[src/rtl/sr_drive_ctrl_pkg.sv]
// Shared types for the SR latch drive controller: FSM states, pulse direction
// and internal counter widths.
package sr_drive_ctrl_pkg;

  typedef enum logic [1:0] {
    ST_IDLE    = 2'd0,
    ST_PULSE   = 2'd1,
    ST_HOLDOFF = 2'd2
  } state_e;

  typedef enum logic {
    DIR_SET = 1'b0,
    DIR_CLR = 1'b1
  } dir_e;

  // Shared pulse-width / holdoff timer; both limits are at most 15.
  localparam int TMR_W = 4;
  // Debounce counter; DEBOUNCE_CYCLES is at most 255.
  localparam int DEB_CNT_W = 8;

endpackage

[src/rtl/sr_drive_ctrl_debounce_sync.sv]
// One raw button input: two-flop synchronizer, debounce counter/level and a
// registered one-cycle pulse on each debounced 0->1 transition.
module debounce_sync
  import sr_drive_ctrl_pkg::*;
#(
  parameter int DEBOUNCE_CYCLES = 16
) (
  input  logic clk,
  input  logic rst,
  input  logic raw_in,
  output logic rise
);

  localparam logic [DEB_CNT_W-1:0] CNT_LAST = DEB_CNT_W'(DEBOUNCE_CYCLES - 1);

  logic                 sync1_q, sync1_d;
  logic                 sync2_q, sync2_d;
  logic                 deb_q, deb_d;
  logic [DEB_CNT_W-1:0] cnt_q, cnt_d;
  logic                 rise_q, rise_d;

  always_comb begin
    sync1_d = raw_in;
    sync2_d = sync1_q;
    deb_d   = deb_q;
    cnt_d   = '0;
    // Any cycle matching the current level restarts the stability count.
    if (sync2_q != deb_q) begin
      if (cnt_q == CNT_LAST) begin
        deb_d = ~deb_q;
      end else begin
        cnt_d = cnt_q + 1'b1;
      end
    end
    rise_d = deb_d & ~deb_q;
  end

  always_ff @(posedge clk or posedge rst) begin
    if (rst) begin
      sync1_q <= 1'b0;
      sync2_q <= 1'b0;
      deb_q   <= 1'b0;
      cnt_q   <= '0;
      rise_q  <= 1'b0;
    end else begin
      sync1_q <= sync1_d;
      sync2_q <= sync2_d;
      deb_q   <= deb_d;
      cnt_q   <= cnt_d;
      rise_q  <= rise_d;
    end
  end

  assign rise = rise_q;

endmodule

[src/rtl/sr_drive_ctrl.sv]
// SR latch drive controller: debounced set/clear buttons produce a fixed-width
// enable+S or enable+R pulse followed by a holdoff, and count issued pulses.
module sr_drive_ctrl
  import sr_drive_ctrl_pkg::*;
#(
  parameter int DEBOUNCE_CYCLES = 16,
  parameter int PULSE_WIDTH     = 2,
  parameter int HOLDOFF_CYCLES  = 4,
  parameter int CNT_W           = 8
) (
  input  logic             clk,
  input  logic             rst,
  input  logic             set_in,
  input  logic             clr_in,
  output logic             enable,
  output logic             S,
  output logic             R,
  output logic             busy,
  output logic             conflict,
  output logic [CNT_W-1:0] evt_cnt
);

  localparam logic [TMR_W-1:0] PW_LOAD = TMR_W'(PULSE_WIDTH - 1);
  localparam logic [TMR_W-1:0] HO_LOAD =
    TMR_W'((HOLDOFF_CYCLES > 0) ? (HOLDOFF_CYCLES - 1) : 0);

  logic set_rise;
  logic clr_rise;

  debounce_sync #(.DEBOUNCE_CYCLES(DEBOUNCE_CYCLES)) u_set_db (
    .clk    (clk),
    .rst    (rst),
    .raw_in (set_in),
    .rise   (set_rise)
  );

  debounce_sync #(.DEBOUNCE_CYCLES(DEBOUNCE_CYCLES)) u_clr_db (
    .clk    (clk),
    .rst    (rst),
    .raw_in (clr_in),
    .rise   (clr_rise)
  );

  state_e             state_q, state_d;
  dir_e               dir_q, dir_d;
  logic [TMR_W-1:0]   tmr_q, tmr_d;
  logic [CNT_W-1:0]   evt_q, evt_d;
  logic               enable_q, enable_d;
  logic               s_q, s_d;
  logic               r_q, r_d;
  logic               busy_q, busy_d;
  logic               conflict_q, conflict_d;

  always_comb begin
    state_d    = state_q;
    dir_d      = dir_q;
    tmr_d      = tmr_q;
    evt_d      = evt_q;
    conflict_d = 1'b0;
    case (state_q)
      ST_IDLE: begin
        if (set_rise && clr_rise) begin
          conflict_d = 1'b1;
        end else if (set_rise || clr_rise) begin
          state_d = ST_PULSE;
          tmr_d   = PW_LOAD;
          dir_d   = set_rise ? DIR_SET : DIR_CLR;
          evt_d   = evt_q + 1'b1;
        end
      end
      ST_PULSE: begin
        if (tmr_q == '0) begin
          if (HOLDOFF_CYCLES == 0) begin
            state_d = ST_IDLE;
          end else begin
            state_d = ST_HOLDOFF;
            tmr_d   = HO_LOAD;
          end
        end else begin
          tmr_d = tmr_q - 1'b1;
        end
      end
      ST_HOLDOFF: begin
        if (tmr_q == '0) begin
          state_d = ST_IDLE;
        end else begin
          tmr_d = tmr_q - 1'b1;
        end
      end
      default: state_d = ST_IDLE;
    endcase

    // Outputs are decoded from the next state so they leave a flop directly.
    enable_d = (state_d == ST_PULSE);
    s_d      = enable_d && (dir_d == DIR_SET);
    r_d      = enable_d && (dir_d == DIR_CLR);
    busy_d   = (state_d != ST_IDLE);
  end

  always_ff @(posedge clk or posedge rst) begin
    if (rst) begin
      state_q    <= ST_IDLE;
      dir_q      <= DIR_SET;
      tmr_q      <= '0;
      evt_q      <= '0;
      enable_q   <= 1'b0;
      s_q        <= 1'b0;
      r_q        <= 1'b0;
      busy_q     <= 1'b0;
      conflict_q <= 1'b0;
    end else begin
      state_q    <= state_d;
      dir_q      <= dir_d;
      tmr_q      <= tmr_d;
      evt_q      <= evt_d;
      enable_q   <= enable_d;
      s_q        <= s_d;
      r_q        <= r_d;
      busy_q     <= busy_d;
      conflict_q <= conflict_d;
    end
  end

  assign enable   = enable_q;
  assign S        = s_q;
  assign R        = r_q;
  assign busy     = busy_q;
  assign conflict = conflict_q;
  assign evt_cnt  = evt_q;

  a_no_overlap : assert property (@(posedge clk) disable iff (rst) !(s_q && r_q));
  a_drive_needs_enable : assert property (@(posedge clk) disable iff (rst)
                                          (s_q || r_q) |-> enable_q);

endmodule

[config.mk]
export PLATFORM = ihp-sg13g2
export DESIGN_NAME = sr_drive_ctrl
export DESIGN_NICKNAME = d
export VERILOG_FILES = /design/src/rtl/sr_drive_ctrl_pkg.sv /design/src/rtl/sr_drive_ctrl_debounce_sync.sv /design/src/rtl/sr_drive_ctrl.sv
export SDC_FILE = /design/constraint.sdc
export NUM_CORES = 1
export LEC_CHECK = 0
export BUFFER_PORTS_ARGS = -buffer_cell sg13g2_buf_4
export CELL_PAD_IN_SITES_DETAIL_PLACEMENT = 0
export CELL_PAD_IN_SITES_GLOBAL_PLACEMENT = 2
export CORE_ASPECT_RATIO = 0.75
export CORE_MARGIN = 24
export CORE_UTILIZATION = 40
export CTS_CLUSTER_SIZE = 8
export DETAILED_ROUTE_END_ITERATION = 10
export MAX_ROUTING_LAYER = Metal4
export PLACE_DENSITY = 0.81
export RECOVER_POWER = 50
export SETUP_SLACK_MARGIN = 0.15
export SYNTH_ARGS = -nofsm -noshare
export SYNTH_HDL_FRONTEND = slang
export SYNTH_HIERARCHICAL = 1
export SYNTH_SLANG_ARGS = --single-unit
[constraint.sdc]
create_clock -name clk -period 1.3 [get_ports clk]
set_input_delay 0.13 -clock clk [delete_from_list [all_inputs] [get_ports clk]]
set_output_delay 0.13 -clock clk [all_outputs]
set_load 0.02 [all_outputs]
# After elaboration in Yosys (flattened, before gate mapping)
# Index checks and enable logic that the tools add are counted.
totals:
  register_bits: 44
  latchBits: 0
  ram_bits: 0
  romBits: 0
  input_bits: 4
  output_inout_bits: 13
  word_cells: 73
  mem_count: 0
classes:
  n_addsub: 4
  multipliers: 0
  n_div: 0
  magnitude_cmp: 0
  eq_ne: 10
  shifts: 0
  n_mux: 24
  n_bitwise: 6
  reduce_logical: 10
ops:
  columns: ["operator", "count"]
  rows:
  - ["$mux 8", 4]
  - ["$add 8x1->8 const B", 3]
  - ["$eq 8x4->1 const B", 2]
  - ["$mux 4", 4]
  - ["$pmux 4 s3", 1]
  - ["$mux 1", 10]
  - ["$mux 2", 4]
  - ["$ne 2x2->1 const B", 3]
  - ["$pmux 2 s3", 1]
  - ["$eq 2x1->1 const B", 2]
  - ["$logic_not 4->1", 1]
  - ["$not 1->1", 4]
  - ["$reduce_and 4->1", 1]
  - ["$sub 4x1->4 const B", 1]
  - ["$logic_and 1x1->1", 3]
  - ["$reduce_and 3->1", 1]
  - ["$reduce_bool 3->1", 1]
  - ["$and 1x1->1", 2]
  - ["$eq 2x2->1 const B", 1]
  - ["$logic_not 2->1", 1]
  - ["$ne 1x1->1", 2]
  - ["$reduce_bool 2->1", 1]
  - ["$logic_or 1x1->1", 1]

# Longest topological paths before layout
# Gate-level depths: netlist (run 1).
logic_depth:
  word_depth: 6
  depth_mapped: 5

# Cells and area by module
# Netlist (run 1), hierarchy kept.
by_module_without_submodules:
  columns: ["module", "n_inst", "cells_per_inst", "area_each_um2"]
  rows:
  - ["debounce_sync", 2, 47, 967.1]
  - ["sr_drive_ctrl", 1, 82, 1564.0]

# Worst setup path before layout (run 1)
# No wires, ideal clock.
synth_path:
  kind: "register to register"
  start: "reg u_clr_db.rise_q, in the netlist u_clr_db/rise"
  end: "reg evt_q[4], in the netlist evt_cnt[4]"
  setup_time_ns: 0.125
  arrival_ns: 0.823
  required_time_ns: 1.175
  slack_ns: 0.352
  stages_incl_launch_ff: 5
  n_path_buf: 0
  synth_period_minus_slack_ns: 0.948
  cell_sequence: "dfrbpq_1 -> xor2_1 -> nand4_1 -> nor3_2 -> xor2_1"
synth_via:
  elab_chain_len: 3
  word_cells_on_any_way: 4
  cone_classes: "bitwise: 1; reduce/logical: 3"
synth_lines:
  columns: ["item", "line", "rtl"]
  rows:
  - ["start: declaration", "sr_drive_ctrl_debounce_sync.sv:20", "logic rise_q, rise_d;"]
  - ["start signal: assignment", "sr_drive_ctrl_debounce_sync.sv:50", "rise_q <= rise_d;"]
  - ["$logic_and 1x1->1", "sr_drive_ctrl.sv:62", "if (set_rise && clr_rise) begin"]
  - ["$not 1->1 (no source line)", null, null]
  - ["$reduce_and 3->1 (no source line) (*)", null, null]
  - ["end signal: assignment", "sr_drive_ctrl.sv:115", "evt_q <= evt_d;"]
  - ["end: declaration", "sr_drive_ctrl.sv:47", "logic [CNT_W-1:0] evt_q, evt_d;"]
# Mark *: on every way between the ends. The rest lies on a longest branch, timed or not.
# A chain may end at the register's enable or synchronous reset.

# Final worst setup path (run 1)
# Ends and elaborated chain as after synthesis.

==> results of run 1 <==
area by class of cell:
cell class | instances | share of cell area
Clock buffer | 9 | 0.0335
Multi-Input combinational cell | 118 | 0.323
Clock inverter | 5 | 0.00698
Sequential cell | 43 | 0.540
Timing Repair Buffer | 26 | 0.0795
Inverter | 12 | 0.0167
power by group:
part | switching, W | internal (W) | total (W)
clock network | 0.000287 | 0.000266 | 0.000553
logic | 0.0000372 | 0.0000256 | 0.0000628
registers | 0.0000155 | 0.00181 | 0.00182
cells in the mapped netlist:
master | count | area share
a22oi_1 | 1 | 0.0031
dfrbpq_1 | 43 | 0.60
nand2b_1 | 8 | 0.021
xnor2_1 | 13 | 0.054
nand4_1 | 5 | 0.016
nor2_2 | 1 | 0.0031
nor2_1 | 18 | 0.037
nor2b_1 | 3 | 0.0078
a21oi_1 | 3 | 0.0078
nor3_2 | 1 | 0.0047
inv_1 | 12 | 0.019
nor4_2 | 1 | 0.0062
a21o_1 | 2 | 0.0073
and3_1 | 1 | 0.0036
nor3_1 | 3 | 0.0078
and4_1 | 2 | 0.0083
nand3_1 | 8 | 0.021
buf_4 | 1 | 0.0041
nand2_1 | 11 | 0.023
mux2_1 | 5 | 0.026
and2_1 | 5 | 0.013
buf_8 | 2 | 0.013
nor4_1 | 3 | 0.0093
xor2_1 | 9 | 0.037
or2_1 | 3 | 0.0078
a221oi_1 | 4 | 0.017
o21ai_1 | 8 | 0.021
flip-flops by register name, summed over array words and instances (netlist names), 2 cells and up:
name / cells
state_q: 2
tmr_q: 4
u_clr_db/cnt_q: 8
u_set_db/cnt_q: 8
evt_cnt: 8
layout by cell type, fill, tap and decap left out, drive strengths merged:
cell type     n
dlygate4sd2   2
and4          2
nand2        11
a22oi         1
a221oi        4
xor2          9
o21ai         8
nor2b         3
mux2          5
dfrbpq       43
a21o          2
inv          17
and3          1
nor4          4
nor3          4
buf          31
nand3         8
nand4         5
xnor2        13
or2           3
and2          5
a21oi         3
nand2b        8
nor2         19
dlygate4sd3   2
worst min path at each step:
stage                               start  slack [ps]                          to  depth (start not counted)
2_1_floorplan                      clr_in         160  u_clr_db/sync1_q$_DFF_PP0_                          0
3_3_place_gp   u_clr_db/sync1_q$_DFF_PP0_         190  u_clr_db/sync2_q$_DFF_PP0_                          0
3_5_place_dp   u_clr_db/sync1_q$_DFF_PP0_         190  u_clr_db/sync2_q$_DFF_PP0_                          0
4_1_cts        u_clr_db/sync1_q$_DFF_PP0_         190  u_clr_db/sync2_q$_DFF_PP0_                          0
5_1_grt        u_set_db/sync1_q$_DFF_PP0_         200  u_set_db/sync2_q$_DFF_PP0_                          0
6_report       u_clr_db/sync1_q$_DFF_PP0_         190  u_clr_db/sync2_q$_DFF_PP0_                          0
worst max-delay path: cells and delay by family, from the launching register on:
family	cells	cell delay (ps)
xor gates and xnor gates	2	330
buffers and inverters	1	120
and+or+nand+nor	2	200
DFF	1	240
metrics by stage:
stage                     std cells  power [W]
after floorplan                 176    0.00188
after global placement          195    0.00190
after detailed placement        195    0.00191
after global routing            213    0.00253
final                           213    0.00244
after CTS                       211    0.00247
metal layers:
metal	vias to the layer above	wire length (um)	global-route usage	part of all wire
Metal5	-	0	-	0
Metal2	589	2880	0.0945	0.57
Metal1	703	-	-	-
Metal3	5	2170	0.0591	0.43
Metal4	0	19	0	0.0037
timing repair:
| action | 4_1_cts | 5_1_grt |
|---|---|---|
| endpoints found under the hold margin | 2 | 0 |
| setup endpoints to repair | 0 | 2 |
| hold buffers | 2 | 0 |
| setup buffers | 0 | 2 |
cell families (layout without fill, tap and decap cells):
family | Yosys count | in the layout | synth area share
xor gates and xnor gates | 22 | 22 | 0.0913
and+or+nand+nor | 73 | 73 | 0.189
AOI/OAI and AO/OA | 18 | 18 | 0.0555
DFF | 43 | 43 | 0.602
muxes | 5 | 5 | 0.0259
buffers and inverters | 15 | 52 | 0.0363
==> results.sh, run 1 <==
export IMPL_portBuffers=16
export IMPL_hold_path_class="reg2reg"
export IMPL_slew_violations=0
export IMPL_root_buffer="buf_4"
export IMPL_setup_viol=0
export IMPL_clk_latency_ps=220
export IMPL_ff_latch_area_mm2=0.00211
export IMPL_reg2reg_from="u_clr_db/rise$_DFF_PP0_"
export IMPL_grt_max_degree=9
export IMPL_drv_fanout=0
export IMPL_cp_startpoint="u_clr_db/rise$_DFF_PP0_"
export IMPL_core_area_mm2=0.00813
export IMPL_crit_end="evt_cnt[4]$_DFFE_PP0P_"
export IMPL_avgSynthCellArea_um2=19.9
export IMPL_fmax_ghz=0.974
export IMPL_synth_seq_cells=43
export IMPL_powerDensity_mw_per_mm2=625
export IMPL_path_class="reg2reg"
export IMPL_critPathLaunchType="flip-flop"
export IMPL_ir_drop_mv=4.42
export IMPL_r2r_cells=5
export IMPL_status="finished, final reports clean"
export IMPL_die_h_um=129
export IMPL_yosys_warnings=5
export IMPL_critPathSlowestCell="dfrbpq_1"
export IMPL_fin_ws_ps=273
export IMPL_hold_viol=0
export IMPL_antenna_found_initial=0
export IMPL_boundaryPins=17
export IMPL_post_place_ws_ps=225
export IMPL_r2r_end="evt_cnt[4]$_DFFE_PP0P_"
export IMPL_fp_row_count=20
export IMPL_max_stage_delay_ps=240
export IMPL_drt_total_wl_mm=5.07
export IMPL_crit_top_cell="xor2_1"
export IMPL_floorplan_initialDensity=0.430
export IMPL_crit_fanout=5
export IMPL_ys_types=27
export IMPL_fp_dieW_um=156
export IMPL_clock_path_buffers=2
export IMPL_diodes=0
export IMPL_clk_pin_slew_ps=40
export IMPL_route_detailed_drc=0
export IMPL_grt_pass1_vias=1357
export IMPL_ctsHtreeMaxLevel=3
export IMPL_fin_skew_ps=4.34
export IMPL_cts_sinks=43
export IMPL_crit_path_end_kind="flip-flop"
export IMPL_arrival_ps=1120
export IMPL_ant_nets=0
export IMPL_worst_slew_pin_slew_ps=336
export IMPL_fin_crit_sh=0.790
export IMPL_leakage_nw=280
export IMPL_path_cells="xor2_1 -> nand4_1 -> buf_2 -> nor3_2 -> xor2_1"
export IMPL_worstPathRequired_ps=1400
export IMPL_syn_num_nets=180
export IMPL_die_area_mm2=0.0201
export IMPL_num_fill_cells=479
export IMPL_max_slew_margin_rel=0.866
export IMPL_final_area_mm2=0.00390
export IMPL_grt_pass1_wl_mm=8.29
export IMPL_first_pass_iters=5
export IMPL_gp_congestion=0.633
export IMPL_layout_min_cycle_time_ps=1030
export IMPL_tap_cells=0
export IMPL_track_usage=0.0520
export IMPL_rsz0062_at_grt="false"
export IMPL_whs_ps=191
export IMPL_dp_hpwl_mm=3.76
export IMPL_syn_to_final_growth_pct=11.5
export IMPL_avgViaCountPerCell=6.09
export IMPL_syn_cell_area_mm2=0.00350
export IMPL_finalSetupTns_ps=0
export IMPL_r2r_slack_ps=270
export IMPL_nets=214
export IMPL_yosysSeqAreaShare=0.602
export IMPL_cts_tree="built"
export IMPL_cts_resized=0
export IMPL_final_core_util=0.480
export IMPL_maxCapViolCount=0
export IMPL_cts_inserted_buffers=9
export IMPL_final_layout_size_suffix_gt1_frac=0.113
export IMPL_synth_cells=176
export IMPL_placed_area_mm2=0.00371
export IMPL_num_vias=1297
export IMPL_grt_overflow=0
export IMPL_drt_iter0_markers=38
export IMPL_multi_input_area_mm2=0.00126
export IMPL_wl_per_cell_um=23.8
Power figures use the tool's default switching activity.
==> run 2: changes to the inputs <==
- CORE_UTILIZATION: 40 -> 37
- PLACE_DENSITY: 0.81 -> 0.79
- clock period: 1.3 -> 0.9 ns (I/O delays scaled with it)
==> results.sh, run 2 (same netlist as run 1, synthesis figures left out) <==
export IMPL_status="finished, final reports clean"
export IMPL_wl_per_cell_um=23.0
export IMPL_syn_to_final_growth_pct=26.2
export IMPL_dp_hpwl_mm=4.01
export IMPL_multi_input_area_mm2=0.00136
export IMPL_switchingPower_w=0.000518
export IMPL_finalSetupTns_ps=0
export IMPL_grt_pass1_wl_mm=9.12
export IMPL_cts_tree="built"
export IMPL_post_place_ws_ps=31.0
export IMPL_clk_pin_slew_ps=50
export IMPL_hold_path_class="in2async"
export IMPL_portBuffers=16
export IMPL_metal2Wirelength_mm=3.31
export IMPL_die_area_mm2=0.0212
export IMPL_rsz0062_at_grt="true"
export IMPL_core_area_mm2=0.00888
export IMPL_antenna_found_initial=0
export IMPL_wl_metal4_um=66
export IMPL_final_common_cell="buf_1"
export IMPL_hold_viol=0
export IMPL_ir_drop_mv=12.0
export IMPL_grt_pass1_vias=1494
export IMPL_max_slew_margin_rel=0.906
export IMPL_combPwrFrac=0.034
export IMPL_power_frac_seq=0.732
export IMPL_maxCapViolCount=0
export IMPL_route_detailed_drc=0
export IMPL_fmax_ghz=1.14
export IMPL_crit_path_end_kind="flip-flop"
export IMPL_crit_fanout=4
export IMPL_final_layout_size_suffix_gt1_frac=0.305
export IMPL_tap_cells=0
export IMPL_slew_violations=0
export IMPL_drt_iter0_markers=67
export IMPL_final_cells=246
export IMPL_track_usage=0.0530
export IMPL_num_fill_cells=518
export IMPL_drt_total_wl_mm=5.66
export IMPL_ant_nets=0
export IMPL_fin_skew_ps=7.66
export IMPL_layout_min_cycle_time_ps=878
export IMPL_max_stage_delay_ps=210
export IMPL_grt_max_degree=9
export IMPL_setup_viol=0
export IMPL_pwr_share_clk=0.234
export IMPL_boundaryPins=17
export IMPL_metal3_wirelength_mm=2.29
export IMPL_leakage_nw=303
export IMPL_critPathSlowestCell="dfrbpq_2"
export IMPL_clk_latency_ps=230
export IMPL_p_int_w=0.00308
export IMPL_ff_latch_area_mm2=0.00214
export IMPL_cts_inserted_buffers=9
export IMPL_fp_row_count=21
export IMPL_dp_cells=208
export IMPL_worst_slew_pin_slew_ps=237
export IMPL_num_vias=1410
export IMPL_arrival_ps=980
export IMPL_die_h_um=132
export IMPL_gp_congestion=0.599
export IMPL_diodes=0
export IMPL_grt_overflow=0
export IMPL_crit_top_cell="xor2_1"
export IMPL_first_pass_iters=4
export IMPL_drv_fanout=0
export IMPL_path_class="reg2reg"
export IMPL_cts_sinks=43
export IMPL_fin_ws_ps=21.8
export IMPL_layout_common_cells="buf_1, dfrbpq_1, buf_4"
export IMPL_ctsHtreeMaxLevel=3
export IMPL_powerDensity_mw_per_mm2=815
export IMPL_avgViaCountPerCell=5.73
export IMPL_clock_path_buffers=2
export IMPL_p_sw_frac=0.144
export IMPL_fin_crit_sh=0.976
export IMPL_worstPathRequired_ps=1010
export IMPL_root_buffer="buf_4"
export IMPL_floorplan_initialDensity=0.394
export IMPL_critPathLaunchType="flip-flop"
export IMPL_path_cells="xor2_1 -> nand4_1 -> nor3_2 -> xor2_1"
export IMPL_fp_dieW_um=160
export IMPL_nets=245
run 2: cell count changes in the layout (fill, tap and decap cells not counted), moves of 5 or more:
cell and change:
buf_1 +21, dfrbpq_1 -20, dfrbpq_2 +20, buf_8 +6
buf_2 +5, nor2_1 -5, nor2_2 +5
run 2: worst paths after layout:
| path | start | end | slack (ps) | depth (start not counted) |
|---|---|---|---|---|
| setup / recovery | u_set_db/rise$_DFF_PP0_ | evt_cnt[4]$_DFFE_PP0P_ | 20 | 4 |
| min in group clk | u_set_db/sync1_q$_DFF_PP0_ | u_set_db/sync2_q$_DFF_PP0_ | 200 | 0 |
| hold reg to reg | u_set_db/sync1_q$_DFF_PP0_ | u_set_db/sync2_q$_DFF_PP0_ | 200 | 0 |
| max in group asynchronous | rst | evt_cnt[4]$_DFFE_PP0P_ | 370 | 3 |
| setup reg to reg | u_set_db/rise$_DFF_PP0_ | evt_cnt[4]$_DFFE_PP0P_ | 20 | 4 |
| hold / removal | rst | u_set_db/cnt_q[5]$_DFF_PP0_ | 180 | 2 |
run 2: through the flow:
stage	cell area (um^2)	util	hold WS (ps)	power (W)
3_3_place_gp	3890	0.438	182	0.00276
6_report	4420	0.497	182	0.00360
5_1_grt	4420	0.497	194	0.00373
3_5_place_dp	3890	0.438	182	0.00277
4_1_cts	4280	0.483	146	0.00363
2_1_floorplan	3550	-	122	0.00273
run 2: cell type report:
type	instances	share of cell area
clock buffers	11	0.0329
clock inverters	5	0.00616
inverters	12	0.0148
multi-input cells	118	0.307
flip-flops and latches	43	0.485
repair buffers	57	0.154
run 2: power by group through the flow:
stage	Clock (W)	Combinational [W]	Sequential [W]
finish	0.000842	0.000122	0.00263
global route	0.000962	0.000135	0.00263
CTS	0.000874	0.000121	0.00263
detailed placement	0	0.000104	0.00267
global placement	0	0.0000997	0.00266
floorplan	0	0.0000619	0.00266
run 2: what timing repair did:
action                                 4_1_cts  5_1_grt
hold buffers                                 2        0
pin swaps                                   19       11
setup endpoints to repair                   28       33
setup buffers                               13        7
endpoints found under the hold margin        2        0
resized for setup                           20       21
run 2: routing by layer:
layer   part of all wire  GRT usage  vias up
Metal4             0.012          0        0
Metal3              0.40     0.0574       14
Metal5                 0          -        -
Metal1                 -          -      765
Metal2              0.58      0.100      631
run 2: worst max-delay path, delay by kind of cell, from the launching register on:
family	cells	cell delay [ps]
flip-flops	1	210
AND/OR/NAND/NOR	2	310
XOR/XNOR	2	240
